<file path="config.mk">
export PLATFORM = asap7
export DESIGN_NAME = regfile_debug_arbiter
export DESIGN_NICKNAME = d
export VERILOG_FILES = /design/src/rtl/regfile_ctrl_pkg.sv /design/src/rtl/rf_wait_timer.sv /design/src/rtl/regfile_debug_arbiter.sv
export SDC_FILE = /design/constraint.sdc
export NUM_CORES = 1
export LEC_CHECK = 0
export BUFFER_PORTS_ARGS = -buffer_cell BUFx2_ASAP7_75t_R
export CAP_MARGIN = 10
export CORE_MARGIN = 1.2
export CORE_UTILIZATION = 50
export CORNER = BC
export DETAILED_ROUTE_END_ITERATION = 10
export MAX_ROUTING_LAYER = M5
export PLACE_DENSITY = 0.81
export SLEW_MARGIN = 20
export SYNTH_ARGS = -nofsm -noshare
export SYNTH_HDL_FRONTEND = slang
export SYNTH_SLANG_ARGS = --single-unit
</file>
<file path="constraint.sdc">
# times in ps, capacitances in fF
create_clock -name Clk -period 220 [get_ports Clk]
set_clock_uncertainty 20 [all_clocks]
set_input_delay 33 -clock Clk [delete_from_list [all_inputs] [get_ports Clk]]
set_output_delay 33 -clock Clk [all_outputs]
set_load 2 [all_outputs]
</file>
<file path="src/rtl/regfile_ctrl_pkg.sv">
// Shared types for the register-file debug arbiter: debug command and arbiter state encodings.
// The optional CLEAR command is enabled by defining REGFILE_CLEAR_EN.
package regfile_ctrl_pkg;

    localparam int NUM_REGS_DEF = 8;
    localparam int DATA_W_DEF   = 16;

    typedef enum logic [1:0] {
        READ  = 2'b00,
        WRITE = 2'b01,
        DUMP  = 2'b10,
        CLEAR = 2'b11
    } dbg_cmd_e;

    typedef enum logic [1:0] {
        IDLE,
        WAIT,
        ACCESS,
        SWEEP
    } arb_state_e;

endpackage

</file>
<file path="src/rtl/rf_wait_timer.sv">
// Saturating wait counter. It bounds how long a pending debug command yields to the CPU.
// hit is high once the count reaches MAX_WAIT.
module rf_wait_timer #(
    parameter int MAX_WAIT = 4
) (
    input  logic clk,
    input  logic rst,
    input  logic clear,
    input  logic inc,
    output logic hit
);

    localparam int CNT_W = (MAX_WAIT > 0) ? $clog2(MAX_WAIT + 1) : 1;
    localparam logic [CNT_W-1:0] LIMIT = CNT_W'(MAX_WAIT);

    logic [CNT_W-1:0] cnt;

    always_ff @(posedge clk or posedge rst) begin
        if (rst) begin
            cnt <= '0;
        end else if (clear) begin
            cnt <= '0;
        end else if (inc && cnt != LIMIT) begin
            cnt <= cnt + 1'b1;
        end
    end

    assign hit = (cnt == LIMIT);

endmodule

</file>
<file path="src/rtl/regfile_debug_arbiter.sv">
// Shares the register file write port and SR1 read port between the CPU and a debug host.
// Define REGFILE_CLEAR_EN to make CLEAR zero every register; otherwise CLEAR is rejected with dbg_err.
module regfile_debug_arbiter
    import regfile_ctrl_pkg::*;
#(
    parameter  int DATA_W   = DATA_W_DEF,
    parameter  int NUM_REGS = NUM_REGS_DEF,
    parameter  int MAX_WAIT = 4,
    localparam int RIDX_W   = $clog2(NUM_REGS)
) (
    input  logic              Clk,
    input  logic              Reset,
    input  logic              cpu_active,
    input  logic              cpu_ld_reg,
    input  logic [RIDX_W-1:0] cpu_dr,
    input  logic [RIDX_W-1:0] cpu_sr1,
    input  logic [RIDX_W-1:0] cpu_sr2,
    input  logic [DATA_W-1:0] cpu_data,
    output logic              cpu_stall,
    output logic              LD_REG,
    output logic [RIDX_W-1:0] DR,
    output logic [RIDX_W-1:0] SR1,
    output logic [RIDX_W-1:0] SR2,
    output logic [DATA_W-1:0] In,
    input  logic [DATA_W-1:0] rf_sr1_out,
    input  logic              dbg_req,
    input  logic [1:0]        dbg_cmd,
    input  logic [RIDX_W-1:0] dbg_addr,
    input  logic [DATA_W-1:0] dbg_wdata,
    output logic              dbg_busy,
    output logic              dbg_rvalid,
    output logic [RIDX_W-1:0] dbg_ridx,
    output logic [DATA_W-1:0] dbg_rdata,
    output logic              dbg_ack,
    output logic              dbg_err
);

    localparam logic [RIDX_W-1:0] LAST_IDX = RIDX_W'(NUM_REGS - 1);

    arb_state_e        state;
    dbg_cmd_e          cmd;
    logic [RIDX_W-1:0] addr;
    logic [DATA_W-1:0] wdata;
    logic [RIDX_W-1:0] idx;
    logic              grant;
    logic              timer_hit;
    logic              clear_rejected;

    // The port is taken on the cycle after the grant decision, so owning cycles are ACCESS and SWEEP.
    assign grant = (state == WAIT) && (!cpu_active || timer_hit);

`ifdef REGFILE_CLEAR_EN
    assign clear_rejected = 1'b0;
`else
    assign clear_rejected = (dbg_cmd_e'(dbg_cmd) == CLEAR);
`endif

    rf_wait_timer #(
        .MAX_WAIT (MAX_WAIT)
    ) u_wait_timer (
        .clk   (Clk),
        .rst   (Reset),
        .clear (grant),
        .inc   ((state == WAIT) && !grant),
        .hit   (timer_hit)
    );

    always_ff @(posedge Clk or posedge Reset) begin
        if (Reset) begin
            state      <= IDLE;
            cmd        <= READ;
            addr       <= '0;
            wdata      <= '0;
            idx        <= '0;
            dbg_busy   <= 1'b0;
            dbg_rvalid <= 1'b0;
            dbg_ridx   <= '0;
            dbg_rdata  <= '0;
            dbg_ack    <= 1'b0;
            dbg_err    <= 1'b0;
        end else begin
            dbg_rvalid <= 1'b0;
            dbg_ack    <= 1'b0;
            dbg_err    <= 1'b0;
            case (state)
                IDLE: begin
                    if (dbg_req) begin
                        cmd   <= dbg_cmd_e'(dbg_cmd);
                        addr  <= dbg_addr;
                        wdata <= dbg_wdata;
                        if (clear_rejected) begin
                            dbg_ack <= 1'b1;
                            dbg_err <= 1'b1;
                        end else begin
                            dbg_busy <= 1'b1;
                            state    <= WAIT;
                        end
                    end
                end
                WAIT: begin
                    if (grant) begin
                        idx   <= '0;
                        state <= (cmd == READ || cmd == WRITE) ? ACCESS : SWEEP;
                    end
                end
                ACCESS: begin
                    if (cmd == READ) begin
                        dbg_rdata  <= rf_sr1_out;
                        dbg_ridx   <= addr;
                        dbg_rvalid <= 1'b1;
                    end
                    dbg_ack  <= 1'b1;
                    dbg_busy <= 1'b0;
                    state    <= IDLE;
                end
                SWEEP: begin
                    if (cmd == DUMP) begin
                        dbg_rdata  <= rf_sr1_out;
                        dbg_ridx   <= idx;
                        dbg_rvalid <= 1'b1;
                    end
                    // The last register index completes the sweep; idx never wraps.
                    if (idx == LAST_IDX) begin
                        dbg_ack  <= 1'b1;
                        dbg_busy <= 1'b0;
                        state    <= IDLE;
                    end else begin
                        idx <= idx + 1'b1;
                    end
                end
                default: state <= IDLE;
            endcase
        end
    end

    // SR2 always belongs to the CPU; while owning, the CPU write enable is replaced by the debug one.
    always_comb begin
        LD_REG    = cpu_ld_reg;
        DR        = cpu_dr;
        SR1       = cpu_sr1;
        SR2       = cpu_sr2;
        In        = cpu_data;
        cpu_stall = 1'b0;
        if (state == ACCESS) begin
            LD_REG    = (cmd == WRITE);
            DR        = addr;
            SR1       = addr;
            In        = wdata;
            cpu_stall = cpu_active;
        end else if (state == SWEEP) begin
            LD_REG    = (cmd == CLEAR);
            DR        = idx;
            SR1       = idx;
            In        = '0;
            cpu_stall = 1'b1;
        end
    end

endmodule

</file>
==> results of run 1 <==
[where the power goes]
group          switching [µW]  internal (µW)
registers                 124            602
logic                     589            711
clock network             107           33.9
[layer usage]
layer | track usage, % | vias up
M3 | 18.72 | 241
M7 | - | -
M6 | - | 0
M2 | 20.32 | 1836
M1 | - | 1288
M5 | 3.571 | 0
M4 | 3.384 | 61
[critical path: stages, from the launching register on]
cell         delay (ps)
DFFASRHQNx1          50
BUFx6f               17
BUFx6f               13
NAND2x1               5
OA211x2              27
AO21x1               17
BUFx3                14
[kinds of logic (layout without fill, tap and decap cells)]
logic type | count (synthesis) | after routing
other | 1 | 52
AOI/OAI and AO/OA | 85 | 85
xor gates and xnor gates | 2 | 2
buffers and inverters | 60 | 238
DFF | 52 | 52
and+or+nand+nor | 74 | 74
[synth_stat cells]
master / count
XOR2x2: 1
TIEHIx1: 1
OA21x2: 44
BUFx2: 11
OAI21x1: 2
NAND3x2: 1
BUFx4f: 1
AO32x1: 1
AOI211x1: 3
AND3x1: 4
AOI21x1: 1
AO21x1: 13
NOR2x1: 12
AND2x4: 1
INVx1: 37
NAND2x1: 29
OR2x2: 18
NOR2x2: 1
OA211x2: 4
XNOR2x1: 1
OR4x1: 2
BUFx6f: 5
AO22x1: 17
AND2x2: 2
BUFx3: 4
OR3x1: 3
OR4x2: 1
DFFASRHQNx1: 52
INVx2: 1
INVx4: 1
[flip-flops by register name (all words and copies together), names as in the netlist]
register / flops
idx: 3
dbg_rdata: 16
dbg_ack: 1
dbg_err: 1
addr: 3
cmd: 2
dbg_ridx: 3
u_wait_timer.cnt: 3
dbg_busy: 1
wdata: 16
dbg_rvalid: 1
state: 2
[repair_timing]
action,in CTS,in global routing
hold buffers,60,0
setup buffers,9,3
hold endpoints to repair,40,0
cloned,3,1
pin swaps,4,6
gates resized for setup,28,18
setup endpoints to repair,23,26
[final cells by class]
type	instances	area, µm²	area share, %
flip-flops and latches	52	19.71	33.69
multi-input cells	161	16.91	28.91
repair buffers	193	15.50	26.49
tie cells	52	2.274	3.887
well taps	64	1.866	3.190
inverters	39	1.808	3.090
clock buffers	5	0.3645	0.6230
clock inverters	1	0.07290	0.1246
[stage by stage]
| stage | TNS (ps) | worst slack [ps] | power (µW) | std cells | hold WS [ps] |
|---|---|---|---|---|---|
| 2_1_floorplan | 0 | 30.30 | 1583 | 325 | 17.88 |
| 3_3_place_gp | 0 | 15.64 | 1800 | 485 | 27.96 |
| 3_5_place_dp | 0 | 12.34 | 1817 | 485 | 27.91 |
| 4_1_cts | -218.5 | -17.54 | 2092 | 563 | 0.02077 |
| 5_1_grt | -556.7 | -24.77 | 2239 | 567 | 0.2053 |
| 6_report | -306.7 | -18.55 | 2167 | 567 | -1.674 |
[worst min path at each step]
stage,end,slack (ps),depth (start not counted),from
after floorplan,wdata[0]$_DFFE_PP0P_,18,1,dbg_wdata[0]
after global placement,dbg_ridx[1]$_DFFE_PP0P_,28,2,dbg_ridx[1]$_DFFE_PP0P_
after detailed placement,wdata[3]$_DFFE_PP0P_,28,2,wdata[3]$_DFFE_PP0P_
after CTS,dbg_err$_DFF_PP0_,0.02,4,dbg_cmd[1]
after global routing,dbg_err$_DFF_PP0_,0.2,4,dbg_cmd[1]
final,dbg_rdata[3]$_DFFE_PP0P_,-2,3,Reset
==> summary.md, run 1 <==
| Metric | Value |
|---|---|
| Antenna viol nets, final | `0` |
| Top sig layer | `M5` |
| Syn Std Cell Area | `between 40 and 50 µm²` |
| Crit-path max FO | `4` |
| Total CTS buffers | `5` |
| Pwr/cell area | `approximately 37000 mW/mm²` |
| Critical path data arrival time | `186 ps` |
| CTS root buf | `BUFx2` |
| Adder-cell area share of the yosys netlist | `0%` |
| Top cell type's share of synthesized area | `49.25%` |
| Vias | `~3400` |
| Vias in the first global route | `3286` |
| Gpl congestion | `about 0.57` |
| Worst r2r src | `state[1]$_DFFE_PP0P_` |
| Tot GR Track Use | `12.24%` |
| Combinational family with the most area after synthesis | `compound AO/OA/AOI/OAI gates` |
| Most frequent cells in the layout | `160 x BUFx2, 52 x DFFASRHQNx1, 52 x TIEHIx1` |
| Largest net degree at the start of global routing | `53` |
| Crit start category | `register` |
| Num ports | `~120` |
| Final HPWL DP | `about 650 µm` |
| Slew HR | `60.28%` |
| Congestion Overflow GR | `0` |
| Leading cell type in the layout, fill and taps excluded | `BUFx2` |
| Register area share after synthesis | `49.25%` |
| Filler cell count | `381` |
| Critical Path Start | `state[0]$_DFFE_PP0P_` |
| Worst skew pair latency | `between 40 and 50 ps` |
| Clk buf depth | `2` |
| Initial core utilization | `a little over half` |
| Fin area | `around 59 µm²` |
| DR vias/cell | `6.042` |
| CTS sink cnt | `52` |
| Die X | `11.35 µm` |
| Final core utilization | `between 70 and 80%` |
| Fmax | `roughly 4200 MHz` |
| Share of cells above drive strength 1 | `a little under three fifths` |
| FF-to-FF path depth | `8` |
| Residual DRC | `0` |
| Fin. Hold Viols | `8` |
| Wirelength per Cell | `around 1.7 µm` |
| Final Worst Setup Slack | `-18.55 ps` |
| P&R area growth vs syn | `46.19%` |
| R2R Path End | `dbg_rdata[1]$_DFFE_PP0P_` |
| Clk slew on worst S/H paths | `about 33 ps` |
| Synth top area cells | `DFFASRHQNx1 49%, OA21x2 11%, NAND2x1 6.3%` |
| Syn Area/Cell | `approximately 0.15 µm²` |
| I/O Buffers | `between 100 and 150` |
| Hold WC Path Type | `primary input to async pin` |
| Iter 0 DRT Violations | `90` |
| WL M3 | `about 470 µm` |
| H-tree levels | `2` |
| Drt first pass iters | `4` |
| Failing checks | `negative hold slack, negative setup slack` |
| Max-cap viol count | `0` |
| Routed Wire Length | `approximately 980 µm` |
| #FFs+latches synth | `between 50 and 60` |
| Min Hold Slack | `-1.674 ps` |
| Slew Limit Fails | `0` |
| Core Area | `76.52 µm²` |
| CTS tree | `built` |
| Wire length on M4 | `roughly 110 µm` |
| Yosys top cell by area | `DFFASRHQNx1` |
| First-pass GRT wire length | `roughly 1500 µm` |
| Post-synthesis compound-gate area fraction | `23.28%` |
| Min cycle time layout | `approximately 240 ps` |
| Synth cell types | `30` |
| Status | `finished with violations` |
| Syn. warnings | `1` |
| Simple-gate share of the synthesized area | `between 10% and 20%` |
| Worst setup path endpoint | `DR[1]` |
| Critical path class | `register to output port` |
| XOR/XNOR share of the synthesized area | `less than 1%` |
| Final nets | `571` |
| Leakage | `about 0.03 µW` |
| M2 WL | `approximately 340 µm` |
| Die area | `128.7 µm²` |
| RSZ-0062 raised after global routing | `yes` |
| Tcrit/Tclk final | `108.4%` |
| Post-Place Cell Area | `a little over 50 µm²` |
| # diodes | `0` |
| Max IR drop VDD | `about 0.011 V` |
| Mapped Cells | `roughly 270` |
| Finish-stage setup viols | `39` |
| Worst Max-Slew Pin Slew | `about 130 ps` |
| Die Y | `11.35 µm` |
| Worst reg2reg setup slack | `-3 ps` |
| Critical Path RT | `167 ps` |
| Crit end category | `output port` |
| # rows | `32` |
No activity file was read; power rests on OpenSTA's default activity.
==> run 2, diff against run 1 <==
--- a/config.mk
+++ b/config.mk
@@ -10,6 +10,7 @@
 export CORE_MARGIN = 1.2
 export CORE_UTILIZATION = 50
 export CORNER = BC
+export CTS_BUF_LIST = BUFx4_ASAP7_75t_R
 export DETAILED_ROUTE_END_ITERATION = 10
 export MAX_ROUTING_LAYER = M5
 export PLACE_DENSITY = 0.81
==> run 2 against run 1 <==
  * The run ends with negative setup slack unresolved
  * Worst hold slack gained 4.2 ps
  * Via count shrank 0.47%
  * Global-route usage is essentially flat
  * Critical endpoint unchanged
  * Largest power group unchanged
==> summary.md, run 2 (synthesis gave the netlist of run 1 again) <==
| Metric | Value |
|---|---|
| Fin area | `58.55 µm² (about the same)` |
| Critical path class | `register to output port` |
| Num ports | `117 (unchanged)` |
| Worst skew pair latency | `43 ps (about the same)` |
| Total CTS buffers | `5 (unchanged)` |
| Switching pwr | `818.0 µW (-0.24%)` |
| Final setup TNS | `-231.6 ps (+75.17 ps)` |
| I/O Buffers | `110 (unchanged)` |
| Max IR drop VDD | `0.01032 V (-7.8%)` |
| Final Worst Setup Slack | `-16.93 ps (+1.614 ps)` |
| Congestion Overflow GR | `0 (unchanged)` |
| Vias | `3410 (-0.47%)` |
| Comb power frac | `59.3% (-0.7 points)` |
| Die area | `128.7 µm² (unchanged)` |
| Crit start category | `register` |
| Tot GR Track Use | `12.21% (-0.029 points)` |
| P&R area growth vs syn | `46.30% (about the same)` |
| Slew HR | `62.79% (+2.5 points)` |
| Worst path most repeated cell | `BUFx6f` |
| Share of cells above drive strength 1 | `56.57% (-0.086 points)` |
| Cell Chain, Critical Path | `BUFx6f > BUFx6f > NAND2x1 > OA211x2 > AO21x1 > BUFx3` |
| Initial core utilization | `52.31% (unchanged)` |
| Iter 0 DRT Violations | `86 (-4.4%)` |
| H-tree levels | `2 (unchanged)` |
| CTS root buf | `BUFx4` |
| M3 GRT Util | `18.55% (-0.17 points)` |
| Most frequent cells in the layout | `156 x BUFx2, 52 x DFFASRHQNx1, 52 x TIEHIx1` |
| Leading cell type in the layout, fill and taps excluded | `BUFx2` |
| Switching Fraction | `37.45% (-0.39 points)` |
| Leading registers by flop count | `dbg_rdata x16, wdata x16` |
| Pwr Total | `2184 µW (+0.79%)` |
| Core Area | `76.52 µm² (unchanged)` |
| R2R Path End | `dbg_rdata[5]$_DFFE_PP0P_` |
| Clk slew on worst S/H paths | `20 ps (-13 ps)` |
| Final HPWL DP | `648.4 µm (unchanged)` |
| Hold WC Path Type | `primary input to register` |
| Min cycle time layout | `236.9 ps (-1.614 ps)` |
| Seq pwr share | `33.3% (-0.2 points)` |
| Leakage | `0.02970 µW (+0.26%)` |
| Routed Wire Length | `989 µm (+0.61%)` |
| Max-cap viol count | `0 (unchanged)` |
| Die X | `11.35 µm (unchanged)` |
| Worst setup path endpoint | `DR[1]` |
| Crit end category | `output port` |
| FF-to-FF path depth | `5 (-3)` |
| Post-Place Cell Area | `50.93 µm² (unchanged)` |
| Worst Max-Slew Pin Slew | `119.1 ps (-8.016 ps)` |
| Gpl congestion | `0.5677 (unchanged)` |
| Internal | `1366 µW (+1.4%)` |
| Min Hold Slack | `2.499 ps (+4.173 ps)` |
| Worst reg2reg setup slack | `7 ps (+10 ps)` |
| # rows | `32 (unchanged)` |
| Largest net degree at the start of global routing | `53 (unchanged)` |
| Critical path depth | `6 (unchanged)` |
| RSZ-0062 raised after global routing | `yes` |
| Critical Path RT | `167 ps (about the same)` |
| GR peak layer | `M2` |
| Vias in the first global route | `3277 (-0.27%)` |
| WP buf/inv | `3 (unchanged)` |
| Worst r2r src | `state[0]$_DFFE_PP0P_` |
| Critical Path Start | `state[0]$_DFFE_PP0P_` |
| Die Y | `11.35 µm (unchanged)` |
| Fin. Hold Viols | `0 (-8)` |
| Finish-stage setup viols | `22 (-44%)` |
| Final nets | `570 (-0.18%)` |
| Failing checks | `negative setup slack` |
| Fmax | `4221 MHz (+0.68%)` |
| Drt first pass iters | `4 (unchanged)` |
| Residual DRC | `0 (unchanged)` |
| Tcrit/Tclk final | `107.7% (-0.73 points)` |
| # diodes | `0 (unchanged)` |
| Delay-heaviest family, CP | `flip-flops` |
| CTS tree | `built` |
| Pwr/cell area | `37300 mW/mm² (+0.72%)` |
| Part of the power in the clock network | `7.5% (+1.0 points)` |
| CTS sink cnt | `52 (unchanged)` |
| Slew Limit Fails | `0 (unchanged)` |
| Critical path data arrival time | `184 ps (-2 ps)` |
| DR vias/cell | `6.025 (-0.29%)` |
| Crit-path max FO | `4 (unchanged)` |
| First-pass GRT wire length | `1535 µm (-0.26%)` |
| Clk buf depth | `2 (unchanged)` |
| Global-route M2 utilization | `20.27% (-0.059 points)` |
| Status | `finished with violations` |
| Max stage delay on crit path | `47 ps (-3 ps)` |
| M4 Use GR | `3.608% (+0.22 points)` |
| Slowest CP cell | `DFFASRHQNx1` |
| Wirelength per Cell | `1.747 µm (+0.79%)` |
| Antenna viol nets, final | `0 (unchanged)` |
run 2: timing repair:
item	CTS	global route
hold buffers	60	0
resized for setup	27	18
setup buffers	9	2
setup endpoints to repair	23	24
hold endpoints to repair	40	0
cloned	3	1
pin swaps	5	5
run 2: how the worst min path moves through the flow:
stage                            startpoint                      end  slack (ps)  depth (start not counted)
floorplan                      dbg_wdata[0]     wdata[0]$_DFFE_PP0P_          18                          1
global placement    dbg_ridx[1]$_DFFE_PP0P_  dbg_ridx[1]$_DFFE_PP0P_          28                          2
detailed placement     wdata[3]$_DFFE_PP0P_     wdata[3]$_DFFE_PP0P_          28                          2
CTS                              dbg_cmd[1]        dbg_err$_DFF_PP0_           1                          4
global route                     dbg_cmd[1]        dbg_err$_DFF_PP0_           2                          4
finish                           dbg_cmd[1]        dbg_err$_DFF_PP0_           2                          4
run 2: metrics by stage:
step                util [%]  std cells  setup slack, ps
finish                 76.52        566           -16.93
global route           76.52        566           -22.35
CTS                    75.30        563           -16.99
detailed placement     66.56        485            12.34
global placement       66.56        485            15.64
floorplan                  -        325            30.30
run 2: per-layer routing:
metal	vias up	wire length (µm)	part of all wire [%]
M1	1287	-	-
M2	1826	348	35
M3	236	471	48
M4	61	108	11
M5	0	61	6.2
M6	0	0	0
M7	-	0	0
run 2: final cells by class:
| type | count | area (µm²) |
|---|---|---|
| clock buffer | 5 | 0.5103 |
| clock inverter | 1 | 0.07290 |
| tie | 52 | 2.274 |
| inverter | 39 | 1.808 |
| sequential | 52 | 19.71 |
| fill | 386 | 17.96 |
| timing repair buffer | 192 | 15.40 |
| multi-input combinational | 161 | 16.91 |
| tap | 64 | 1.866 |
run 2: power by group through the flow:
stage / clock, µW / sequential, µW / combinational, µW
2_1_floorplan: 0 / 713 / 870
4_1_cts: 163 / 720 / 1230
5_1_grt: 173 / 735 / 1350
3_5_place_dp: 0 / 734 / 1080
3_3_place_gp: 0 / 732 / 1070
6_report: 163 / 727 / 1290
run 2: worst min-delay path, stage by stage:
cell and delay (ps):
BUFx2 11, BUFx2 13, NAND2x1 10, NOR2x1 11
==> run 3, diff against run 2 <==
--- a/config.mk
+++ b/config.mk
@@ -7,6 +7,7 @@
 export LEC_CHECK = 0
 export BUFFER_PORTS_ARGS = -buffer_cell BUFx2_ASAP7_75t_R
 export CAP_MARGIN = 10
+export CORE_ASPECT_RATIO = 1.1
 export CORE_MARGIN = 1.2
 export CORE_UTILIZATION = 50
 export CORNER = BC
@@ -14,6 +15,7 @@
 export DETAILED_ROUTE_END_ITERATION = 10
 export MAX_ROUTING_LAYER = M5
 export PLACE_DENSITY = 0.81
+export SKIP_LAST_GASP = 1
 export SLEW_MARGIN = 20
 export SYNTH_ARGS = -nofsm -noshare
 export SYNTH_HDL_FRONTEND = slang
==> run 3 against run 2 <==
  * The flow finishes with violations (negative hold slack, negative setup slack)
  * Clock power up 9.8%
  * Global-route usage down 1.1 points
  * Cell count up 1.9%
  * Utilization down 0.22 points
  * Non-clock buffer count up 5
  * Sequential power about the same
  * Clock-buffer cell count unchanged
  * Worst hold slack worse by 5.0 ps
  * Worst setup slack worse by 3.0 ps
  * Sequential share of layout area down 0.47 points
  * Flip-flop and latch count unchanged
  * First-iteration DRC count down 38%
==> summary.md, run 3 (synthesis gave the netlist of run 1 again) <==
| Metric | Value |
|---|---|
| Antenna viol nets, final | `0 (unchanged)` |
| I/O Buffers | `110 (unchanged)` |
| Total CTS buffers | `5 (unchanged)` |
| Critical path depth | `6 (unchanged)` |
| CTS root buf | `BUFx4` |
| Core Area | `77.83 µm² (+1.7%)` |
| DR vias/cell | `5.847 (-2.9%)` |
| Min cycle time layout | `240.0 ps (+3.021 ps)` |
| Die Y | `11.78 µm (+3.9%)` |
| # rows | `34 (+6.3%)` |
| Min Hold Slack | `-2.459 ps (-4.958 ps)` |
| Crit end category | `output port` |
| Routed Wire Length | `930 µm (-6.0%)` |
| Critical path class | `register to output port` |
| Slew HR | `63.75% (+0.96 points)` |
| Max-cap viol count | `0 (unchanged)` |
| Critical Path RT | `167 ps (about the same)` |
| Leading cell type in the layout, fill and taps excluded | `BUFx2` |
| Slowest CP cell | `DFFASRHQNx1` |
| Worst setup path endpoint | `SR1[2]` |
| Worst reg2reg setup slack | `-5 ps (-12 ps)` |
| Crit start category | `register` |
| Clk slew on worst S/H paths | `23 ps (+3 ps)` |
| Slew Limit Fails | `0 (unchanged)` |
| Iter 0 DRT Violations | `53 (-38%)` |
| Max stage delay on crit path | `48 ps (about the same)` |
| Worst Max-Slew Pin Slew | `116.0 ps (-3.071 ps)` |
| Fin. Hold Viols | `2 (+2)` |
| Vias | `3374 (-1.1%)` |
| CTS sink cnt | `52 (unchanged)` |
| Non-Filler Instances | `577 (+1.9%)` |
| Hold WC Path Type | `primary input to async pin` |
| Status | `finished with violations` |
| Critical Path Start | `state[0]$_DFFE_PP0P_` |
| Congestion Overflow GR | `0 (unchanged)` |
| RSZ-0062 raised after global routing | `yes` |
| Residual DRC | `0 (unchanged)` |
| Initial core utilization | `51.42% (-0.88 points)` |
| CTS tree | `built` |
| Final nets | `575 (+0.88%)` |
| Finish-stage setup viols | `53 (+140%)` |
| Vias in the first global route | `3228 (-1.5%)` |
| Delay-heaviest family, CP | `flip-flops` |
| Most frequent cells in the layout | `155 x BUFx2, 52 x DFFASRHQNx1, 52 x TIEHIx1` |
| Clk buf depth | `2 (unchanged)` |
| Share of cells above drive strength 1 | `57.56% (+0.99 points)` |
| Final Worst Setup Slack | `-19.95 ps (-3.021 ps)` |
| Placed Cells | `489 (+0.82%)` |
| Worst path most repeated cell | `BUFx6f` |
| FF-to-FF path depth | `9 (+4)` |
| Largest net degree at the start of global routing | `53 (unchanged)` |
| Tcrit/Tclk final | `109.1% (+1.4 points)` |
| Leakage | `0.03020 µW (+1.7%)` |
| Failing checks | `negative hold slack, negative setup slack` |
| Post-Place Worst Slack | `11.98 ps (-0.3614 ps)` |
| Drt first pass iters | `4 (unchanged)` |
| Wirelength per Cell | `1.612 µm (-7.8%)` |
| Num ports | `117 (unchanged)` |
| H-tree levels | `2 (unchanged)` |
| Worst r2r src | `state[0]$_DFFE_PP0P_` |
| P&R area growth vs syn | `48.38%` |
| WP buf/inv | `3 (unchanged)` |
| Die area | `128.8 µm² (about the same)` |
| Max IR drop VDD | `0.008687 V (-16%)` |
| Fmax | `4168 MHz (-1.3%)` |
| Gpl congestion | `0.5508 (-3.0%)` |
| Die X | `10.93 µm (-3.7%)` |
| Crit-path max FO | `6 (+2)` |
| # diodes | `0 (unchanged)` |
| Final HPWL DP | `648.7 µm (about the same)` |
| Tot GR Track Use | `11.07% (-1.1 points)` |
| Critical path data arrival time | `187 ps (+3 ps)` |
| First-pass GRT wire length | `1457 µm (-5.1%)` |
| Worst skew pair latency | `44 ps (about the same)` |
| Pwr/cell area | `37570 mW/mm² (+0.72%)` |
| R2R Path End | `wdata[3]$_DFFE_PP0P_` |
| Leading registers by flop count | `dbg_rdata x16, wdata x16` |
| Cell Chain, Critical Path | `BUFx6f > BUFx6f > NAND2x1 > OA211x2 > AO21x1 > BUFx3` |
| Final setup TNS | `-320.4 ps (-88.79 ps)` |
| Pwr Total | `2231 µW (+2.2%)` |
==> run 3: layout make-up <==
cell class	instances	area (µm²)
Clock buffer	5	0.5103
Clock inverter	3	0.2187
Fill cell	362	18.44
Inverter	39	1.808
Multi-Input combinational cell	161	17.09
Sequential cell	52	19.71
Tap cell	68	1.983
Tie cell	52	2.274
Timing Repair Buffer	197	15.79
==> run 3: layer usage <==
metal  share of wire, %  GRT usage (%)  vias to the layer above  routed length [µm]
M4                   12          3.534                       58                 108
M6                    0              -                        0                   0
M5                  6.3          3.182                        0                  59
M2                   35          17.96                     1783                 326
M3                   47          16.98                      235                 435
M1                    -              -                     1298                   -
M7                    0              -                        -                   0
==> run 3: metrics by stage <==
| stage | utilization [%] | area [µm²] |
|---|---|---|
| 6_report | 76.30 | 59.38 |
| 4_1_cts | 73.83 | 57.46 |
| 3_3_place_gp | 65.74 | 51.16 |
| 2_1_floorplan | - | 42.25 |
| 5_1_grt | 76.30 | 59.38 |
| 3_5_place_dp | 65.74 | 51.16 |
==> run 3: worst min-delay path by stage <==
| stage | from | to | slack, ps | cells after the start |
|---|---|---|---|---|
| global placement | dbg_ridx[1]$_DFFE_PP0P_ | dbg_ridx[1]$_DFFE_PP0P_ | 28 | 2 |
| CTS | dbg_cmd[0] | dbg_err$_DFF_PP0_ | 2 | 4 |
| finish | Reset | dbg_rdata[11]$_DFFE_PP0P_ | -2 | 3 |
| detailed placement | wdata[1]$_DFFE_PP0P_ | wdata[1]$_DFFE_PP0P_ | 28 | 2 |
| global route | Reset | dbg_rdata[11]$_DFFE_PP0P_ | -1 | 3 |
| floorplan | dbg_wdata[0] | wdata[0]$_DFFE_PP0P_ | 18 | 1 |
==> run 3: tightest hold or removal path: cells and delay by family <==
family / cells / cell delay, ps
buf+inv: 3 / 58
==> run 3: repair_timing <==
item | in CTS | in global routing
pin swaps | 2 | 7
cloned | 1 | 2
endpoints found under the setup margin | 24 | 40
gates resized for setup | 8 | 33
hold buffers | 61 | 0
setup buffers | 9 | 9
endpoints found under the hold margin | 40 | 0
==> run 3: report_power, final <==
part	internal (µW)	total (µW)	switching [µW]
clock network	62.0	179	118
logic	734	1320	588
registers	602	730	127
total	1400	2230	833
